File: src/rtl/vga_sync_receiver.sv
// VGA capture front end: recovers x/y from hsync/vsync, checks line/frame lengths, gates colour.
// Defining VGA_RX_ERR_CNT_EN adds the saturating o_err_cnt output.
`timescale 1ns/1ps
module vga_sync_receiver #(
  parameter int H_TOTAL     = 800,
  parameter int V_TOTAL     = 526,
  parameter int H_ACT_FIRST = 145,
  parameter int H_ACT_LAST  = 783,
  parameter int V_ACT_FIRST = 36,
  parameter int V_ACT_LAST  = 514,
  parameter int LOCK_FRAMES = 2
) (
  input  logic       clk,
  input  logic       i_rst_n,
  input  logic       i_hsync,
  input  logic       i_vsync,
  input  logic [3:0] i_red,
  input  logic [3:0] i_green,
  input  logic [3:0] i_blue,
  output logic [9:0] o_x,
  output logic [9:0] o_y,
  output logic       o_pixel_valid,
  output logic [3:0] o_red,
  output logic [3:0] o_green,
  output logic [3:0] o_blue,
  output logic       o_frame_start,
  output logic       o_locked,
  output logic       o_line_err
`ifdef VGA_RX_ERR_CNT_EN
  ,
  output logic [7:0] o_err_cnt
`endif
);

  typedef enum logic [1:0] {UNLOCKED, CHECK, LOCKED} lock_state_t;

  localparam logic [9:0] CNT_MAX     = 10'd1023;
  localparam logic [9:0] H_LAST_CNT  = 10'(H_TOTAL - 1);
  localparam logic [9:0] V_LAST_CNT  = 10'(V_TOTAL - 1);
  localparam logic [9:0] HA_FIRST    = 10'(H_ACT_FIRST);
  localparam logic [9:0] HA_LAST     = 10'(H_ACT_LAST);
  localparam logic [9:0] VA_FIRST    = 10'(V_ACT_FIRST);
  localparam logic [9:0] VA_LAST     = 10'(V_ACT_LAST);
  localparam logic [3:0] LOCK_TARGET = 4'(LOCK_FRAMES);

  logic        s1_hsync, s1_vsync, s2_hsync;
  logic [3:0]  s1_red, s1_green, s1_blue;
  logic [9:0]  h_cnt, v_cnt, h_next, v_next;
  logic        h_aligned, v_aligned, vsync_at_rise;
  logic        hsync_rise, vsync_line;
  logic        line_err, timeout_err, frame_err, any_err;
  logic        pix_valid_d;
  lock_state_t state_q, state_d;
  logic [3:0]  good_cnt_q, good_cnt_d;

  always_ff @(posedge clk or negedge i_rst_n) begin
    if (!i_rst_n) begin
      s1_hsync <= 1'b0;
      s1_vsync <= 1'b0;
      s2_hsync <= 1'b0;
      s1_red   <= 4'd0;
      s1_green <= 4'd0;
      s1_blue  <= 4'd0;
    end else begin
      s1_hsync <= i_hsync;
      s1_vsync <= i_vsync;
      s2_hsync <= s1_hsync;
      s1_red   <= i_red;
      s1_green <= i_green;
      s1_blue  <= i_blue;
    end
  end

  // h_cnt passes through 1022 only once per line, so the timeout fires once and re-arms on the next rise.
  always_comb begin
    hsync_rise = s1_hsync & ~s2_hsync;
    vsync_line = hsync_rise & s1_vsync & ~vsync_at_rise;
    if (hsync_rise)
      h_next = 10'd0;
    else
      h_next = (h_cnt == CNT_MAX) ? h_cnt : h_cnt + 10'd1;
    v_next = v_cnt;
    if (vsync_line)
      v_next = 10'd0;
    else if (hsync_rise && v_cnt != CNT_MAX)
      v_next = v_cnt + 10'd1;
    line_err    = hsync_rise & h_aligned & (h_cnt != H_LAST_CNT);
    timeout_err = ~hsync_rise & h_aligned & (h_cnt == CNT_MAX - 10'd1);
    frame_err   = vsync_line & v_aligned & (v_cnt != V_LAST_CNT);
    any_err     = line_err | timeout_err | frame_err;
  end

  always_ff @(posedge clk or negedge i_rst_n) begin
    if (!i_rst_n) begin
      h_cnt         <= 10'd0;
      v_cnt         <= 10'd0;
      h_aligned     <= 1'b0;
      v_aligned     <= 1'b0;
      vsync_at_rise <= 1'b0;
    end else begin
      h_cnt <= h_next;
      v_cnt <= v_next;
      if (hsync_rise) begin
        h_aligned     <= 1'b1;
        vsync_at_rise <= s1_vsync;
      end
      if (vsync_line)
        v_aligned <= 1'b1;
    end
  end

  always_ff @(posedge clk or negedge i_rst_n) begin
    if (!i_rst_n) begin
      state_q    <= UNLOCKED;
      good_cnt_q <= 4'd0;
    end else begin
      state_q    <= state_d;
      good_cnt_q <= good_cnt_d;
    end
  end

  always_comb begin
    state_d    = state_q;
    good_cnt_d = good_cnt_q;
    case (state_q)
      UNLOCKED: begin
        if (vsync_line) begin
          state_d    = CHECK;
          good_cnt_d = 4'd0;
        end
      end
      CHECK: begin
        if (any_err) begin
          state_d = UNLOCKED;
        end else if (vsync_line) begin
          good_cnt_d = good_cnt_q + 4'd1;
          if (good_cnt_d == LOCK_TARGET)
            state_d = LOCKED;
        end
      end
      LOCKED: begin
        if (any_err)
          state_d = UNLOCKED;
      end
      default: state_d = UNLOCKED;
    endcase
  end

  // Validity and lock use the next state so they line up with the beat that caused the change.
  assign pix_valid_d = (state_d == LOCKED) &&
                       (h_next >= HA_FIRST) && (h_next <= HA_LAST) &&
                       (v_next >= VA_FIRST) && (v_next <= VA_LAST);

  always_ff @(posedge clk or negedge i_rst_n) begin
    if (!i_rst_n) begin
      o_x           <= 10'd0;
      o_y           <= 10'd0;
      o_pixel_valid <= 1'b0;
      o_red         <= 4'd0;
      o_green       <= 4'd0;
      o_blue        <= 4'd0;
      o_frame_start <= 1'b0;
      o_locked      <= 1'b0;
      o_line_err    <= 1'b0;
    end else begin
      o_x           <= h_next;
      o_y           <= v_next;
      o_pixel_valid <= pix_valid_d;
      o_red         <= pix_valid_d ? s1_red   : 4'd0;
      o_green       <= pix_valid_d ? s1_green : 4'd0;
      o_blue        <= pix_valid_d ? s1_blue  : 4'd0;
      o_frame_start <= (h_next == 10'd0) && (v_next == 10'd0);
      o_locked      <= (state_d == LOCKED);
      o_line_err    <= any_err;
    end
  end

`ifdef VGA_RX_ERR_CNT_EN
  always_ff @(posedge clk or negedge i_rst_n) begin
    if (!i_rst_n)
      o_err_cnt <= 8'd0;
    else if (any_err && o_err_cnt != 8'hFF)
      o_err_cnt <= o_err_cnt + 8'd1;
  end
`endif

endmodule

File: config.mk
export PLATFORM = ihp-sg13g2
export DESIGN_NAME = vga_sync_receiver
export DESIGN_NICKNAME = d
export VERILOG_FILES = /design/src/rtl/vga_sync_receiver.sv
export SDC_FILE = /design/constraint.sdc
export NUM_CORES = 1
export LEC_CHECK = 0
export BUFFER_PORTS_ARGS = -buffer_cell sg13g2_buf_2
export CAP_MARGIN = 20
export CORE_ASPECT_RATIO = 0.9
export CORE_UTILIZATION = 55
export CTS_CLUSTER_DIAMETER = 100
export CTS_CLUSTER_SIZE = 6
export DETAILED_ROUTE_END_ITERATION = 16
export PLACE_DENSITY = 0.77
export REMOVE_ABC_BUFFERS = 1
export SETUP_SLACK_MARGIN = 0.05
export SYNTH_ARGS = -nofsm -noshare
export SYNTH_HDL_FRONTEND = slang
export SYNTH_SLANG_ARGS = --single-unit
File: constraint.sdc
create_clock -name clk -period 1.9 [get_ports clk]
set_clock_uncertainty 0.1 [all_clocks]
set_input_delay 0.19 -clock clk [delete_from_list [all_inputs] [get_ports clk]]
set_output_delay 0.19 -clock clk [all_outputs]
set_load 0.005 [all_outputs]
## Yosys cells after proc, flatten, opt, wreduce, memory -nomap -nowiden

Cells that the tools add are included.

- Add/sub/neg operators: 3
- Order comparisons: 4
- Equality and inequality tests: 12
- Mux-type cells: 17
- Bitwise gates (word level): 14
- Reduce and logical (&&, ||, !) cells: 11

Operators by type and width:

| operator | number |
|---|---|
| 10-bit two-way mux | 4 |
| 10-bit != test (second input constant) | 3 |
| 4-bit two-way mux | 6 |
| 10-bit by 1-bit adder with 10-bit output (second input constant) | 2 |
| 10-bit equality test (second input constant) | 2 |
| 10-bit <= comparator (second input constant) | 2 |
| 10-bit logical NOT | 2 |
| 10-bit by 6-bit greater-or-equal comparator with 1-bit output (second input constant) | 1 |
| 10-bit by 8-bit greater-or-equal comparator with 1-bit output (second input constant) | 1 |
| 2-bit two-way mux | 5 |
| 1-bit bitwise AND | 9 |
| 4-bit case mux with 2 select lines | 1 |
| 1-bit logical AND | 6 |
| 2-bit != test (second input constant) | 3 |
| 2-bit case mux with 3 select lines | 1 |
| 4-bit by 1-bit adder with 4-bit output (second input constant) | 1 |
| 2-bit equality test (second input constant) | 2 |
| 4-bit by 2-bit equality test with 1-bit output (second input constant) | 1 |
| 4-bit AND reduction | 1 |
| 1-bit NOT | 3 |
| 2-bit by 1-bit equality test with 1-bit output (second input constant) | 1 |
| 2-bit logical NOT | 1 |
| 1-bit OR | 2 |
| 2-bit nonzero test | 1 |

- Register bits after elaboration: 60
- Output and inout port bits: 36
- Word-level logic and storage cells: 81

## Logic depth before layout (Yosys ltp)

Gate-level depths: netlist of the first run.

- Word-level depth: 15
- Gate-level depth with buffers: 8
- Gate-level depth less buffers: 6

## Worst setup path after synthesis of the first run

OpenSTA, ideal clock, no wires.

- Path type: reg-to-reg
- Start point: register, netlist name o_x[0]
- End point: register o_red[0]
- Library setup time: 0.140 ns
- Arrival time: 1.252 ns
- Required time: 1.660 ns
- Setup slack: 0.408 ns
- Stages on the path, launching flop included: 8
- Buffers on the path: 1
- Cell sequence: dfrbpq_1 -> and4_2 -> nand3b_1 -> a21o_1 -> a221oi_1 -> a21oi_1 -> buf_4 -> a221oi_1

RTL lines:

| element | line | source |
|---|---|---|
| end signal, assigned | 169 | `o_red <= pix_valid_d ? s1_red : 4'd0;` |
| end, declared | 23 | `output logic [3:0] o_red,` |

==> out/qor.csv, run 1 <==
metric,value,unit
run_status,"finished, violations left",
violations,fanout limit,
die-area,16900,um^2
vdd_drop_max,4.87,mV
clk_pin_slew_worst_paths,0.03,ns
start_util,0.574,
cp_slowest_stage_delay,0.26,ns
clkSinkCount,59,
ys_ff_latch,59,
cts_root_buf,buf_4,
maxSlewViolCount,0,
core_area,8640,um^2
path_max_fanout,7,
antenna_cells,0,
fmax,575,MHz
antenna_found_initial,0,
track_usage,0.0799,
crit_required,1.97,ns
dr.pass1.iters,4,
layout_common_cells,"dfrbpq_1, buf_2, buf_1",
total_power,3.34,mW
powerDensity,527,nW/um^2
seqPwrFrac,0.578,
reg_top3,"o_x: 10 flops, o_y: 10 flops",
clk_path_buf_depth,2,
multi_input_area,1880,um^2
grt_max_degree,17,
ant_nets,0,
layout-drive-gt1-share,0.211,
cts_tree,done,
fillers,388,
criticalPathCategory,reg2reg,
vias_per_cell,6.38,
wl_per_cell,24.7,um
mostFrequentLayoutCell,dfrbpq_1,
setup_viol,0,
synth.distinct_cells,29,
slew_headroom,0.845,
syn_area,4960,um^2
cts.htree.levels,4,
pwr-share-comb,0.125,
syn_area_per_cell,18.9,um^2
rows,23,
start_kind,flop,
crit_chain,nand3_1 > or4_1 > a221oi_1 > or4_1 > buf_1 > buf_1 > nand3_1 > a221oi_1,
power.switching_fraction,0.195,
nWellTaps,0,
die_x,135,um
period_minus_slack,1.74,ns
drt-initial-drc-count,184,
yosys_warnings,1,
fin_nets,397,
seq_area_frac_synth,0.583,
die_y,125,um
clkPwrFrac,0.297,
drt_wl_total,9490,um
syn2layout_area_growth,27.6,%
syn_inst,262,
p_int,2.69,mW
port_buffers,51,
worst_pin_slew,0.389,ns
dpl.hpwl,6670,um
fin_crit_sh,0.916,
cts_buffers,17,
grt_pass1_vias,2372,
p_sw,0.649,mW
hold_class,reg2reg,
gr-total-overflow,0,
finalHoldViolCount,0,
tns,0,ns
fanout_violations,1,
drc,0,
place_congestion,0.488,
worstSkewPairLatency,0.33,ns
vias,2451,
seq_area,2890,um^2
grt_pass1_wl,15000,um
rsz0062_at_grt,false,
max_cap_viol_count,0,
crit_arrival,1.81,ns
cts_resized,0,
critPathCaptureType,flop,
slowest_stage,dfrbpq_1,
io_pins,52,
power_leakage,187,nW
==> metal layers <==
layer	wire length, um	global-route usage	share of wire
Metal2	5130	0.210	0.54
Metal3	3970	0.119	0.42
Metal4	391	0	0.041
Metal5	0	0	0
==> Yosys cell counts <==
cell type,instances,area share
or4_1,5,0.015
a21o_1,9,0.023
buf_2,3,0.0055
and2_1,6,0.011
or2_1,7,0.013
mux2_1,5,0.018
and4_2,1,0.0033
buf_1,4,0.0059
nand2_1,14,0.020
nand3b_1,2,0.0051
nor2_1,17,0.025
and3_1,3,0.0077
nor3_2,1,0.0033
and4_1,4,0.012
nor3_1,11,0.020
nor4_1,6,0.013
a221oi_1,20,0.059
nor4_2,1,0.0044
nand3_1,23,0.042
nor2b_1,4,0.0073
buf_4,4,0.012
inv_1,14,0.015
nand2b_1,6,0.011
a21oi_1,17,0.031
nand4_1,5,0.011
xnor2_1,3,0.0088
nor2_2,1,0.0022
dfrbpq_1,59,0.58
o21ai_1,7,0.013
==> final cells by class <==
cell class	instances	share of cell area
Timing Repair Buffer	111	0.168
Sequential cell	59	0.457
Inverter	14	0.0120
Clock inverter	5	0.00430
Clock buffer	17	0.0620
Multi-Input combinational cell	178	0.297
==> cell families (layout without fill, tap and decap cells) <==
kind of cell           after synthesis  count (layout)  synth area share
AO/OA/AOI/OAI                       53              53             0.126
XOR/XNOR                             3               3           0.00878
flip-flops                          59              59             0.583
buffers and inverters               25             147            0.0384
AND/OR/NAND/NOR                    117             117             0.226
multiplexers                         5               5            0.0183
==> power by group through the flow <==
stage               clock (mW)  combinational [mW]  sequential (mW)
floorplan                    0               0.206             1.92
global placement             0               0.353             1.93
detailed placement           0               0.361             1.94
CTS                      0.997               0.381             1.93
global route              1.06               0.459             1.94
finish                   0.992               0.416             1.93
==> repair_timing <==
item,in CTS,in global routing
endpoints found under the setup margin,0,13
setup buffers,0,14
hold buffers,15,0
hold endpoints to repair,17,0
==> critical path: cells and delay by family (launching register included) <==
| kind | cells | cell delay [ns] |
|---|---|---|
| compound gates | 2 | 0.31 |
| simple gates | 4 | 0.74 |
| buf+inv | 2 | 0.18 |
| flops | 1 | 0.26 |
==> path summary, 6_finish.rpt <==
check / to / slack, ns / cells after the start / from
hold / removal: s2_hsync / 0.14 / 0 / s1_hsync
hold reg to reg: s2_hsync / 0.14 / 0 / s1_hsync
max in group asynchronous: o_y[4] / 0.85 / 4 / i_rst_n
min in group asynchronous: s1_red[3] / 0.32 / 2 / i_rst_n
setup / recovery: o_blue[1] / 0.16 / 8 / o_y[4]
setup reg to reg: o_blue[1] / 0.16 / 8 / o_y[4]
==> metrics by stage <==
stage               hold slack [ns]  setup WS, ns  area [um^2]   util  instances
global route                  0.146        0.0486         6330  0.732        384
floorplan                     0.110         0.181         4840      -        251
global placement              0.126         0.183         5540  0.641        333
detailed placement            0.125         0.115         5540  0.641        333
CTS                           0.134         0.111         6200  0.718        370
finish                        0.138         0.160         6330  0.732        384
(Power assumes the default switching activity.)
==> run 2: changes to the inputs <==
--- a/config.mk
+++ b/config.mk
@@ -12,7 +12,7 @@
 export CTS_CLUSTER_DIAMETER = 100
 export CTS_CLUSTER_SIZE = 6
 export DETAILED_ROUTE_END_ITERATION = 16
-export PLACE_DENSITY = 0.77
+export PLACE_DENSITY_LB_ADDON = 0.1
 export REMOVE_ABC_BUFFERS = 1
 export SETUP_SLACK_MARGIN = 0.05
 export SYNTH_ARGS = -nofsm -noshare
==> run 2 against run 1 <==
The run still ends with fanout limit unresolved; clock-buffer cell count unchanged; sequential cell count unchanged; global-route usage about the same; routed wire length down 1.3%; sequential share of layout area up 0.28 points; final area down 0.60%; final cell count down 1.8%; clock power down 0.6%; core utilization down 0.44 points; combinational power down 6.5%; largest cell class unchanged; largest power group unchanged.
==> out/qor.csv, run 2 (same netlist as run 1, synthesis figures left out) <==
metric,value,unit,change
layout_common_cells,"dfrbpq_1, buf_2, buf_1",,
final_area,6290,um^2,-0.60%
grt_pass1_vias,2399,,+1.1%
reg_top3,"o_x: 10 flops, o_y: 10 flops",,
clk_path_buf_depth,2,,unchanged
crit_arrival,1.80,ns,about the same
worst_hold_slack,0.133,ns,-0.00451 ns
ant_nets,0,,unchanged
critPathCaptureType,flop,,
hold_class,reg2reg,,
syn2layout_area_growth,26.8,%,
maxSlewViolCount,0,,unchanged
clkSinkCount,59,,unchanged
slew_headroom,0.851,,+0.00618
rsz0062_at_grt,false,,
powerDensity,526,nW/um^2,-0.33%
core_area,8640,um^2,unchanged
die-area,16900,um^2,unchanged
power_leakage,184,nW,-1.7%
die_y,125,um,unchanged
vdd_drop_max,5.10,mV,+4.8%
fin_crit_sh,0.907,,-0.00947
place_congestion,0.482,,-1.2%
startpoint,o_y[8],,
port_buffers,51,,unchanged
mostFrequentLayoutCell,dfrbpq_1,,
dpl.hpwl,6930,um,+3.9%
cp_slowest_stage_delay,0.26,ns,about the same
grt_use_metal2,0.203,,-0.00655
cts_root_buf,buf_4,,
drt-initial-drc-count,260,,+41%
criticalPathCategory,reg2reg,,
power.switching_fraction,0.193,,-0.00144
crit_required,1.97,ns,about the same
run_status,"finished, violations left",,
vias,2378,,-3.0%
grt_use_metal4,0,,unchanged
clk_pin_slew_worst_paths,0.03,ns,about the same
p_sw,0.638,mW,-1.7%
drt_wl_total,9370,um,-1.3%
grt_max_degree,17,,unchanged
io_pins,52,,unchanged
grt_pass1_wl,15000,um,unchanged
die_x,135,um,unchanged
fin_nets,390,,-1.8%
p_int,2.67,mW,-0.76%
antenna_cells,0,,unchanged
cts_buffers,17,,unchanged
layout-drive-gt1-share,0.210,,-0.00139
violations,fanout limit,,
slowest_stage,dfrbpq_1,,
antenna_found_initial,0,,unchanged
fmax,581,MHz,+1.0%
cts.htree.levels,4,,unchanged
use_metal3,0.124,,+0.00492
rows,23,,unchanged
grt-busiest-layer,Metal2,,
crit_chain,nand4_1 > or2_1 > and2_1 > mux2_1 > nand3_1 > buf_2 > a221oi_1,,
drc,0,,unchanged
seqPwrFrac,0.584,,+0.006
gr-total-overflow,0,,unchanged
nWellTaps,0,,unchanged
start_kind,flop,,
tns,0,ns,unchanged
finalHoldViolCount,0,,unchanged
setup_viol,0,,unchanged
track_usage,0.0798,,about the same
max_cap_viol_count,0,,unchanged
period_minus_slack,1.72,ns,-0.0180 ns
total_power,3.30,mW,-0.93%
pwr-share-comb,0.118,,-0.007
start_util,0.574,,unchanged
clkPwrFrac,0.299,,+0.002
cts_tree,done,,
dr.pass1.iters,4,,unchanged
fanout_violations,1,,unchanged
worst_pin_slew,0.374,ns,-0.0155 ns
wl_per_cell,24.8,um,+0.55%
vias_per_cell,6.31,,-1.2%
worstSkewPairLatency,0.33,ns,about the same
postPlaceCellArea,5570,um^2,+0.52%
r2r_start,o_y[8],,
hold_path.startpoint,s1_hsync,,
path_max_fanout,8,,+1
[run 2: metal layers]
| metal | share of wire | wire (um) | vias up |
|---|---|---|---|
| Metal5 | 0 | 0 | - |
| Metal4 | 0.020 | 183 | 0 |
| Metal3 | 0.42 | 3920 | 44 |
| Metal2 | 0.56 | 5260 | 1094 |
| Metal1 | - | - | 1240 |
[run 2: final cells by class]
cell class	instances	area, um^2
fill	410	2350
clock inverter	5	27.2
clock buffer	17	392
sequential	59	2890
multi-input combinational	178	1890
inverter	14	76.2
timing repair buffer	104	1010
[run 2: power groups by stage]
| stage | clock network (mW) | registers (mW) | logic (mW) |
|---|---|---|---|
| floorplan | 0 | 1.92 | 0.206 |
| global placement | 0 | 1.94 | 0.354 |
| detailed placement | 0 | 1.94 | 0.363 |
| CTS | 1.00 | 1.93 | 0.387 |
| global route | 1.07 | 1.94 | 0.425 |
| finish | 0.986 | 1.93 | 0.389 |
[run 2: path summary, 6_finish.rpt]
kind	slack, ns	cells after the start	to
worst max-delay path	0.18	7	o_green[0]
worst min-delay path	0.13	0	s2_hsync
worst max register to register	0.18	7	o_green[0]
worst min register to register	0.13	0	s2_hsync
max in group asynchronous	0.82	4	o_x[2]
min in group asynchronous	0.35	2	o_y[9]
[run 2: worst max-delay path: cells and delay by family, from the launching register on]
kind            cells  cell delay [ns]
flops               1             0.26
mux                 1             0.15
compound gates      1             0.16
simple gates        4             0.71
buf+inv             1             0.19
[run 2: through the flow]
step            util  std cells  worst slack, ns
2_1_floorplan      -        251            0.181
3_3_place_gp   0.645        335            0.178
3_5_place_dp   0.645        335            0.101
4_1_cts        0.721        372           0.0862
5_1_grt        0.728        377           0.0512
6_report       0.728        377            0.178
[run 2: repair_timing]
item,4_1_cts,5_1_grt
endpoints found under the hold margin,17,0
gates resized for setup,0,2
hold buffers,15,0
setup endpoints to repair,0,13
setup buffers,0,5
==> run 3: changes to the inputs <==
--- a/config.mk
+++ b/config.mk
@@ -7,7 +7,7 @@
 export LEC_CHECK = 0
 export BUFFER_PORTS_ARGS = -buffer_cell sg13g2_buf_2
 export CAP_MARGIN = 20
-export CORE_ASPECT_RATIO = 0.9
+export CORE_ASPECT_RATIO = 0.7
 export CORE_UTILIZATION = 55
 export CTS_CLUSTER_DIAMETER = 100
 export CTS_CLUSTER_SIZE = 6
==> run 3 against run 2 <==
The flow still finishes with violations (fanout limit); non-clock buffer count is 2 lower; register-to-register slack worse by 0.02 ns; setup slack worse by 0.019 ns; routed wire length is 0.19% higher; die area is 0.57% higher; combinational power hardly changed; global-route usage is 0.085 points lower; final cell count is 0.53% lower; sequential power hardly changed; sequential cell count stayed put; sequential share of layout area is 0.13 points higher; clock power hardly changed; critical endpoint is now o_green[3]; highest routed layer unchanged.
==> out/qor.csv, run 3 (same netlist as run 1, synthesis figures left out) <==
metric,value,unit,change
run_status,"finished, violations left",,
violations,fanout limit,,
total_power,3.32,mW,+0.55%
clkPwrFrac,0.301,,+0.002
fin_crit_sh,0.916,,+0.00996
criticalPathCategory,reg2reg,,
rows,20,,-13%
rsz0062_at_grt,true,,
core_area,8530,um^2,-1.3%
path_max_fanout,8,,unchanged
crit_required,1.98,ns,about the same
antenna_cells,0,,unchanged
holdPathStages,0,,unchanged
critPathCapture,o_green[3],,
power_leakage,186,nW,+1.1%
start_kind,flop,,
r2r_start,o_y[0],,
critPathBufInv,3,,+2
die_y,114,um,-8.5%
fanout_violations,1,,unchanged
hold_class,reg2reg,,
vias_per_cell,6.24,,-1.1%
slowest_stage,dfrbpq_1,,
dpl.hpwl,6600,um,-4.8%
grt_pass1_wl,15000,um,-0.58%
wl_per_cell,25.0,um,+0.73%
clk_path_buf_depth,2,,unchanged
crit_arrival,1.82,ns,+0.02 ns
io_pins,52,,unchanged
placed_cells,330,,-1.5%
grt_max_degree,17,,unchanged
slew_headroom,0.883,,+0.0316
drc,0,,unchanged
track_usage,0.0790,,-0.000847
grt_pass1_vias,2393,,-0.25%
powerDensity,530,nW/um^2,+0.84%
vdd_drop_max,6.63,mV,+30%
startpoint,o_y[0],,
critPathCaptureType,flop,,
worst_pin_slew,0.295,ns,-0.0792 ns
layout_common_cells,"dfrbpq_1, buf_2, buf_1",,
cp_slowest_stage_delay,0.23,ns,-0.03 ns
rr_endpoint,o_green[3],,
fin_nets,388,,-0.51%
ant_nets,0,,unchanged
reg_top3,"o_x: 10 flops, o_y: 10 flops",,
power.switching_fraction,0.196,,+0.00237
cts_buffers,17,,unchanged
tns,0,ns,unchanged
dr.pass1.iters,4,,unchanged
clkSinkCount,59,,unchanged
syn2layout_area_growth,26.4,%,
setup_viol,0,,unchanged
place_congestion,0.487,,+1.1%
mostFrequentLayoutCell,dfrbpq_1,,
drt_wl_total,9380,um,+0.19%
gr-total-overflow,0,,unchanged
max_cap_viol_count,0,,unchanged
rr_worst_depth,9,,+2
drt-initial-drc-count,151,,-42%
layout-drive-gt1-share,0.221,,+0.0118
die-area,17000,um^2,+0.57%
fmax,574,MHz,-1.1%
die_x,148,um,+9.9%
antenna_found_initial,0,,unchanged
finalHoldViolCount,0,,unchanged
cts_tree,done,,
pwr-share-comb,0.118,,about the same
vias,2340,,-1.6%
cts.htree.levels,4,,unchanged
crit_chain,nand3b_1 > buf_4 > buf_1 > or4_1 > a221oi_1 > or4_1 > buf_2 > nand3_1 > a221oi_1,,
fin_ws,0.159,ns,-0.0189 ns
cp_top_family,simple AND/OR/NAND/NOR gates,,
crit_cells,9,,+2
cts_root_buf,buf_4,,
period_minus_slack,1.74,ns,+0.0189 ns
maxSlewViolCount,0,,unchanged
instances_no_fill,375,,-0.53%
final_util,0.735,,+0.00732
clk_pin_slew_worst_paths,0.03,ns,about the same
p_sw,0.650,mW,+1.8%
seqPwrFrac,0.581,,-0.003
port_buffers,51,,unchanged
start_util,0.581,,+0.00745
nWellTaps,0,,unchanged
pre_cts_ws,0.0669,ns,-0.0346 ns
p_int,2.67,mW,+0.25%
r2r_slack,0.16,ns,-0.02 ns
worstSkewPairLatency,0.33,ns,about the same
run 3: worst register-to-register path: stages, from the launching register on:
cell,delay (ns)
dfrbpq_1,0.23
nand3b_1,0.12
buf_4,0.11
buf_1,0.08
or4_1,0.16
a221oi_1,0.19
or4_1,0.23
buf_2,0.16
nand3_1,0.10
a221oi_1,0.11
run 3: per-stage QoR:
step | cell area [um^2] | hold WS (ns)
after floorplan | 4840 | 0.110
after global placement | 5530 | 0.120
after detailed placement | 5530 | 0.128
after CTS | 6190 | 0.133
after global routing | 6270 | 0.147
final | 6270 | 0.131
run 3: final cells by class:
cell class / count / area (um^2)
flip-flops and latches: 59 / 2890
fillers: 367 / 2260
multi-input cells: 178 / 1890
repair buffers: 102 / 996
clock buffers: 17 / 392
inverters: 14 / 76.2
clock inverters: 5 / 27.2
run 3: layer usage:
layer   vias to the layer above  track usage  routed length, um
Metal2                     1064        0.201               5140
Metal3                       45        0.125               4070
Metal5                        -            0                  0
Metal4                        0            0                173
Metal1                     1231            -                  -
run 3: power by group through the flow:
stage	Combinational (mW)	Clock, mW	Sequential, mW
floorplan	0.206	0	1.92
global placement	0.352	0	1.94
detailed placement	0.356	0	1.95
CTS	0.378	1.02	1.93
global route	0.428	1.07	1.95
finish	0.391	1.00	1.93
run 3: what timing repair did:
item,CTS,global route
hold buffers,15,0
resized for setup,0,2
endpoints found under the setup margin,0,14
endpoints found under the hold margin,17,0
setup buffers,0,8
run 3: worst min-delay path by stage:
stage               slack (ns)        to     start
finish                    0.13  s2_hsync  s1_hsync
global route              0.15  s2_hsync  s1_hsync
CTS                       0.13  s2_hsync  s1_hsync
detailed placement        0.13  s2_hsync  s1_hsync
global placement          0.12  s2_hsync  s1_hsync
floorplan                 0.11  s2_hsync  s1_hsync
